`src/rtl/board_ram_arbiter.sv`:
```
// board_ram_arbiter
//   Single-port 10 x 20 board store (3-bit cell kinds, index y*10+x) shared by
//   a display scanner, the game logic and a full-board clear engine. One
//   access is granted per cycle. Registered results appear one cycle after
//   the grant.
//
//   Optional feature macro: BOARD_ARB_STARVE_GUARD_EN
//     defined   : a pending game request that has lost to the display
//                 STARVE_LIMIT times in a row is granted ahead of the display.
//     undefined : the display always wins and there is no starve counter.
//
// Ports
//   clk, reset                  system clock, synchronous active-high reset
//   disp_valid, disp_x, disp_y  display lookup request and cell coordinates
//   disp_kind, disp_stall       looked-up kind (0 = empty) / not-refreshed flag
//   gm_req, gm_we               game access request and write select
//   gm_x, gm_y, gm_wdata        game cell coordinates and write data
//   gm_ack, gm_rdata            access-complete pulse and read data
//   clr_req                     start a full-board clear
//   clr_busy, clr_done          clear in progress / one-cycle completion pulse
module board_ram_arbiter #(
  parameter int STARVE_LIMIT = 8
) (
  input  logic       clk,
  input  logic       reset,
  input  logic       disp_valid,
  input  logic [3:0] disp_x,
  input  logic [4:0] disp_y,
  output logic [2:0] disp_kind,
  output logic       disp_stall,
  input  logic       gm_req,
  input  logic       gm_we,
  input  logic [3:0] gm_x,
  input  logic [4:0] gm_y,
  input  logic [2:0] gm_wdata,
  output logic       gm_ack,
  output logic [2:0] gm_rdata,
  input  logic       clr_req,
  output logic       clr_busy,
  output logic       clr_done
);

  localparam int         NCELLS    = 200;
  localparam logic [7:0] LAST_CELL = 8'd199;

  typedef enum logic {S_IDLE, S_CLEAR} state_t;

  state_t     state_q, state_d;
  logic [2:0] cells_q [NCELLS];
  logic [2:0] cells_d [NCELLS];
  logic [7:0] clr_idx_q, clr_idx_d;
  logic [2:0] disp_kind_q, disp_kind_d;
  logic       disp_stall_q, disp_stall_d;
  logic       gm_ack_q, gm_ack_d;
  logic [2:0] gm_rdata_q, gm_rdata_d;
  logic       clr_done_q, clr_done_d;

  logic       disp_grant;
  logic       gm_grant;
  logic       force_gm;

  function automatic logic [7:0] cell_index(input logic [3:0] x, input logic [4:0] y);
    logic [7:0] y8;
    y8 = {3'b000, y};
    return (y8 << 3) + (y8 << 1) + {4'b0000, x};
  endfunction

  logic       disp_in_range, gm_in_range;
  logic [7:0] disp_idx, gm_idx;
  logic [2:0] disp_cell, gm_cell;

  // Out-of-board coordinates read as empty and never alias onto a real cell.
  assign disp_in_range = (disp_x < 4'd10) && (disp_y < 5'd20);
  assign gm_in_range   = (gm_x < 4'd10) && (gm_y < 5'd20);
  assign disp_idx      = cell_index(disp_x, disp_y);
  assign gm_idx        = cell_index(gm_x, gm_y);
  assign disp_cell     = disp_in_range ? cells_q[disp_idx] : 3'd0;
  assign gm_cell       = gm_in_range ? cells_q[gm_idx] : 3'd0;

`ifdef BOARD_ARB_STARVE_GUARD_EN
  localparam int STARVE_W = (STARVE_LIMIT < 1) ? 1 : $clog2(STARVE_LIMIT + 1);
  localparam logic [STARVE_W-1:0] STARVE_MAX = STARVE_W'(STARVE_LIMIT);

  logic [STARVE_W-1:0] starve_q, starve_d;

  assign force_gm = gm_req && (starve_q == STARVE_MAX);

  // Counts cycles a request waits (including during a clear); saturates so
  // the forced grant fires on the first IDLE cycle once the limit is reached.
  always_comb begin
    starve_d = starve_q;
    if (gm_grant) begin
      starve_d = '0;
    end else if (gm_req && (starve_q != STARVE_MAX)) begin
      starve_d = starve_q + STARVE_W'(1);
    end
  end

  always_ff @(posedge clk) begin
    if (reset) begin
      starve_q <= '0;
    end else begin
      starve_q <= starve_d;
    end
  end
`else
  assign force_gm = 1'b0;
`endif

  // FSM state register
  always_ff @(posedge clk) begin
    if (reset) begin
      state_q <= S_IDLE;
    end else begin
      state_q <= state_d;
    end
  end

  // FSM next state
  always_comb begin
    state_d = state_q;
    case (state_q)
      S_IDLE:  if (clr_req) state_d = S_CLEAR;
      S_CLEAR: if (clr_idx_q == LAST_CELL) state_d = S_IDLE;
      default: state_d = S_IDLE;
    endcase
  end

  // FSM outputs: grant selection and clear status
  always_comb begin
    disp_grant = 1'b0;
    gm_grant   = 1'b0;
    clr_busy   = (state_q == S_CLEAR);
    // A clr_req cycle is spent entering CLEAR, so nothing else is granted.
    if ((state_q == S_IDLE) && !clr_req) begin
      if (force_gm) begin
        gm_grant = 1'b1;
      end else if (disp_valid) begin
        disp_grant = 1'b1;
      end else if (gm_req) begin
        gm_grant = 1'b1;
      end
    end
  end

  // Storage access and registered results
  always_comb begin
    cells_d      = cells_q;
    clr_idx_d    = clr_idx_q;
    disp_kind_d  = disp_kind_q;
    disp_stall_d = 1'b0;
    gm_ack_d     = 1'b0;
    gm_rdata_d   = gm_rdata_q;
    clr_done_d   = 1'b0;
    if (state_q == S_CLEAR) begin
      cells_d[clr_idx_q] = 3'd0;
      disp_kind_d        = 3'd0;
      if (clr_idx_q == LAST_CELL) begin
        clr_idx_d  = 8'd0;
        clr_done_d = 1'b1;
      end else begin
        clr_idx_d = clr_idx_q + 8'd1;
      end
    end else if (clr_req) begin
      // Blank the display output from the first clear cycle onward.
      disp_kind_d = 3'd0;
    end else begin
      if (disp_grant) begin
        disp_kind_d = disp_cell;
      end else begin
        disp_stall_d = disp_valid;
      end
      if (gm_grant) begin
        gm_ack_d = 1'b1;
        if (gm_we) begin
          if (gm_in_range) cells_d[gm_idx] = gm_wdata;
        end else begin
          gm_rdata_d = gm_cell;
        end
      end
    end
  end

  always_ff @(posedge clk) begin
    if (reset) begin
      cells_q      <= '{default: 3'd0};
      clr_idx_q    <= 8'd0;
      disp_kind_q  <= 3'd0;
      disp_stall_q <= 1'b0;
      gm_ack_q     <= 1'b0;
      gm_rdata_q   <= 3'd0;
      clr_done_q   <= 1'b0;
    end else begin
      cells_q      <= cells_d;
      clr_idx_q    <= clr_idx_d;
      disp_kind_q  <= disp_kind_d;
      disp_stall_q <= disp_stall_d;
      gm_ack_q     <= gm_ack_d;
      gm_rdata_q   <= gm_rdata_d;
      clr_done_q   <= clr_done_d;
    end
  end

  assign disp_kind  = disp_kind_q;
  assign disp_stall = disp_stall_q;
  assign gm_ack     = gm_ack_q;
  assign gm_rdata   = gm_rdata_q;
  assign clr_done   = clr_done_q;

endmodule

```
`config.mk`:
```
export PLATFORM = asap7
export DESIGN_NAME = board_ram_arbiter
export DESIGN_NICKNAME = d
export VERILOG_FILES = /design/src/rtl/board_ram_arbiter.sv
export SDC_FILE = /design/constraint.sdc
export NUM_CORES = 2
export LEC_CHECK = 0
export BUFFER_PORTS_ARGS = -buffer_cell BUFx2_ASAP7_75t_R
export CAP_MARGIN = 20
export CELL_PAD_IN_SITES_DETAIL_PLACEMENT = 0
export CELL_PAD_IN_SITES_GLOBAL_PLACEMENT = 1
export CORE_AREA = 1 1 39.1 58.3
export CORNER = WC
export DETAILED_ROUTE_END_ITERATION = 7
export DIE_AREA = 0 0 40.1 59.3
export PLACE_DENSITY = 0.57
export SLEW_MARGIN = 25
export SYNTH_ARGS = -nofsm -noshare
export SYNTH_HDL_FRONTEND = slang
export SYNTH_SLANG_ARGS = --single-unit
```
`constraint.sdc`:
```
# times in ps, capacitances in fF
create_clock -name clk -period 1480 [get_ports clk]
set_clock_uncertainty 20 [all_clocks]
set_input_delay 444 -clock clk [delete_from_list [all_inputs] [get_ports clk]]
set_output_delay 444 -clock clk [all_outputs]
set_load 0.5 [all_outputs]
```
* Word level (Yosys, flattened, before mapping)
Cells that the tools add are included.
** Storage, ports and cells
- Output and inout bits :: 10
- Logic and storage cells :: 274
- Bits of input ports :: 27
- Register bits after elaboration :: 618
** Cells by class
- Reduce and logical (&&, ||, !) cells :: 14
- Eq/ne operators :: 2
- Multiplexer cells :: 29
- Order comparisons :: 9
- Add/sub/neg operators :: 5
- Bitwise operators :: 8
** Operator list (count)
- $mux 600 :: 5
- $and 600x600->600 :: 1
- $bwmux 600 :: 1
- $not 600->600 :: 1
- $bmux 3 s8 :: 2
- $demux 3 s8 :: 2
- $ge 9x9->1 const B :: 3
- $not 8->9 :: 3
- $mux 3 :: 8
- $lt 9x1->1 const B :: 2
- $add 8x4->8 :: 2
- $add 8x6->8 :: 2
- $lt 5x5->1 const B :: 2
- $mux 1 :: 9
- $add 8x1->8 const B :: 1
- $eq 8x8->1 const B :: 1
- $lt 4x4->1 const B :: 2
- $mux 8 :: 1
- $reduce_and 4->1 :: 2
- $reduce_bool 2->1 :: 3
- $logic_and 1x1->1 :: 5
- $reduce_or 4->1 :: 1
- $not 1->1 :: 3
- $reduce_or 3->1 :: 1
- other kinds (4) :: 4

* Longest topological paths before layout
- Word-level depth :: 13
- Mapped depth :: 16
- Mapped depth without buffers :: 12

* Worst setup path after synthesis
No wires, ideal clock.
- Path type :: input-to-reg
- Start point :: in disp_y[0]
- End point :: reg disp_kind_q[0] (netlist: disp_kind[0])
- Stages on the path :: 12
- Data arrival time :: 1208.0 ps
- Data required time :: 1451.5 ps
- Library setup time :: 8.5 ps
- Slack :: 243.5 ps
- Path buffers :: 1
- Cell sequence :: INVx1 FAx1 NAND2x1 FAx1 NOR2x1 AND2x2 OA211x2 OR4x1 OA33x2 AO221x1 AO32x1 BUFx2
** Between the ends
- Word-level cells in the longest chain between the ends :: 7
- Elaborated cells between the ends (all ways) :: 9
- Classes of those cells :: add/sub (2); order compare (1); mux (4); bitwise (1); reduce/logical (1)
** RTL lines
- from (decl) :: RTL line 28 : input logic [4:0] disp_y,
- $add 8x6->8 :: RTL line 65 : return (y8 << 3) + (y8 << 1) + {4'b0000, x};
- $add 8x4->8 :: RTL line 65
- $not 8->9 (implied by the code) :: RTL line 77 : assign disp_cell = disp_in_range ? cells_q[disp_idx] : 3'd0;
- $bmux 3 s8 :: RTL line 77
- $mux 3 (implied by the code) (2 in series) :: RTL line 77
- $mux 3 * :: RTL line 77
- to (signal assigned) :: RTL line 196 : disp_kind_q <= disp_kind_d;
- to (decl) :: RTL line 52 : logic [2:0] disp_kind_q, disp_kind_d;
Mark *: on every way between the ends. The rest lies on a longest branch, timed or not. The select of a mux whose other input is x is not followed.
A chain may end at the register's enable or synchronous reset.

* Worst setup path after layout
- Start point :: in disp_y[0]
- End point :: reg disp_kind_q[2] (netlist: disp_kind[2])
The elaborated chain is that of the path after synthesis.

==> impl_metrics.env <==
export IMPL_avgSynthCellArea_sq_um=0.118
export IMPL_start_util_pct=29.9
export IMPL_fmax_ghz=0.767
export IMPL_tritoncts="done"
export IMPL_dr_total_vias=58400
export IMPL_grt_pass1_wl_mm=38.7
export IMPL_drt_total_wl_mm=29.9
export IMPL_cts_root_buf="BUFx16f"
export IMPL_yosys_cell_count_top_type="NAND2x1"
export IMPL_synth_common_cells="NAND2x1 (939), DFFHQNx1 (618), BUFx2 (522), AND2x2 (379), OR3x1 (379)"
export IMPL_slew_violations=0
export IMPL_setup_viol=0
export IMPL_postRouteAntennaNets=0
export IMPL_area_growth_pct=2.58
export IMPL_setup_tns_ps=0
export IMPL_status="completed"
export IMPL_finish_utilization_pct=30.7
export IMPL_slew_headroom_pct=18.3
export IMPL_die_y_um=59.3
export IMPL_core_area_sq_um=2170
export IMPL_rsz0062_at_grt="false"
export IMPL_critPathKind="in2reg"
export IMPL_clock_latency_ps=130
export IMPL_fin_crit_sh_pct=88.0
export IMPL_synth_cells=5522
export IMPL_worst_pin_slew_ps=261
export IMPL_grt_pass1_vias=47500
export IMPL_wl_m4_mm=3.45
export IMPL_cts_inserted_buffers=37
export IMPL_m3_length_mm=15.1
export IMPL_drv_cap=0
export IMPL_hold_path_class="reg2reg"
export IMPL_power_density_nw_per_um2=1620
export IMPL_remaining_drc_errors=0
export IMPL_synth_seq_cells=618
export IMPL_syn_cell_area_sq_um=649
export IMPL_rows=211
export IMPL_arrival_ps=1392
export IMPL_crit_fanout=24
export IMPL_dieArea_sq_um=2380
export IMPL_final_hold_viol_count=0
export IMPL_nets=5255
export IMPL_clock_path_buffers=3
export IMPL_yosysSeqAreaShare_pct=27.8
export IMPL_track_usage_pct=14.3
export IMPL_ioPinCount=37
export IMPL_cts_setup_buffers=0
export IMPL_cp_end_kind="register"
export IMPL_drtPass1Iterations=5
export IMPL_gp_congestion=0.648
export IMPL_cts_hold_buffers=0
export IMPL_die_x_um=40.1
export IMPL_synth_top_cell_area_share_pct=27.8
export IMPL_first_iter_violations=1797
export IMPL_p_leak_nw=8660
export IMPL_cp_start_kind="input pin"
export IMPL_clkSlewWorstSetupHoldPaths_ps=22
export IMPL_synth_fp_nets=5556
export IMPL_synth_largest_area_cell="DFFHQNx1"
export IMPL_m2_length_mm=9.61
export IMPL_cts_resized=0
export IMPL_routed_via_density=10.1
export IMPL_ys_types=45
export IMPL_grt_ovfl_total=0
export IMPL_cts_sinks=618
export IMPL_synth_async_reset_ratio_pct=0
export IMPL_drive_gt1_share_pct=31.5
export IMPL_synthFlopType="DFFHQNx1"
export IMPL_hpwl_mm=20.1
export IMPL_crit_required_ps=1569
export IMPL_ir_drop_mv=1.35
export IMPL_antenna_cells=0
export IMPL_ctsHtreeMaxLevel=2
export IMPL_yosys_warnings=1
export IMPL_yosys_top_cells_area="DFFHQNx1 (28%), NAND2x1 (13%), OA211x2 (6.3%), BUFx2 (5.9%), AND2x2 (5.1%)"
export IMPL_fin_crit_ps=1303
export IMPL_wl_per_cell_um=5.17
export IMPL_grt_max_degree=79
export IMPL_portBuffers=36
==> where the power goes <==
part | switching, W | total (W) | internal, W
combinational | 0.000201 | 0.000312 | 0.000104
sequential | 0.000000699 | 0.000392 | 0.000390
clock | 0.000158 | 0.000376 | 0.000218
total | 0.000360 | 0.00108 | 0.000712
==> worst max-delay path, stage by stage <==
cell,delay (ps)
BUFx2,35
INVx1,27
FAx1,132
NAND2x1,56
FAx1,137
BUFx5,98
AND2x2,71
INVx1,78
AOI211x1,37
OA33x2,71
OR5x1,96
AO21x1,47
AOI21x1,22
OAI21x1,17
==> stage by stage <==
step / instances / setup slack, ps / hold WS, ps / instance area [sq um] / total power [W]
global route: 5774 / 156 / 61.2 / 666 / 0.00109
finish: 5774 / 177 / 59.0 / 666 / 0.00108
detailed placement: 5685 / 62.4 / 58.6 / 641 / 0.000705
global placement: 5663 / 11.8 / 57.3 / 638 / 0.000703
floorplan: 5522 / 244 / 54.7 / 649 / 0.000627
CTS: 5749 / 202 / 59.1 / 661 / 0.00107
==> cells in the final DEF, fill, tap and decap left out, drive strengths merged <==
cell / instances
OR2: 66
XOR2: 8
AO211: 1
NAND3: 1
OA22: 5
AO22: 32
OA211: 353
AND5: 6
BUF: 346
TIELO: 1
AO21: 266
OAI22: 162
OR3: 379
AOI22: 7
AOI211: 27
OA31: 1
AO222: 1
INV: 282
FA: 7
AO33: 154
OAI21: 46
AND3: 87
NAND2: 941
XNOR2: 16
DFFHQN: 618
AO221: 91
OA21: 287
AO32: 154
AND4: 11
MAJ: 4
NOR2: 267
OA33: 11
AOI21: 147
OR5: 7
OR4: 74
AND2: 379
CKINVDC: 1
==> final cells by class <==
class / instances / area [sq um]
fill: 10100 / 1500
clock buffer: 55 / 18.2
clock inverter: 9 / 1.08
timing repair buffer: 291 / 30.6
inverter: 274 / 12.1
multi-input combinational: 3998 / 408
tie: 1 / 0.0437
sequential: 618 / 180
tap: 528 / 15.4
==> registers in the layout, indices dropped and copies added (netlist names) <==
name	count
gm_ack	1
clr_done	1
cells_q	600
clr_busy	1
clr_idx_q	8
disp_stall	1
gm_rdata	3
disp_kind	3
==> worst paths after layout <==
kind,start,slack [ps],to,cells past startpoint
setup / recovery,disp_y[0],177,disp_kind[2],14
hold reg to reg,cells_q[44],59,cells_q[44],1
hold / removal,cells_q[44],59,cells_q[44],1
setup reg to reg,clr_busy,600,cells_q[365],11
==> metal layers <==
layer	GRT usage [%]	up-vias	part of all wire (%)
M2	28.7	33500	32
M4	4.49	649	12
M3	30.9	5099	51
M5	5.02	13	5.4
M7	0.246	-	0.20
M6	0.0466	11	0.037
M1	-	19100	-
==> logic make-up (layout without fill, tap and decap cells) <==
family / Yosys count / in the layout / share of synthesized area (%)
fa+ha+maj: 11 / 11 / 0.301
flops: 618 / 618 / 27.8
other cells: 1 / 1 / 0.00674
compound gates: 1745 / 1745 / 31.8
buf+inv: 905 / 629 / 9.35
xor+xnor: 24 / 24 / 0.600
simple gates: 2218 / 2218 / 30.2
Note: power is estimated with default switching activity, not from simulation.
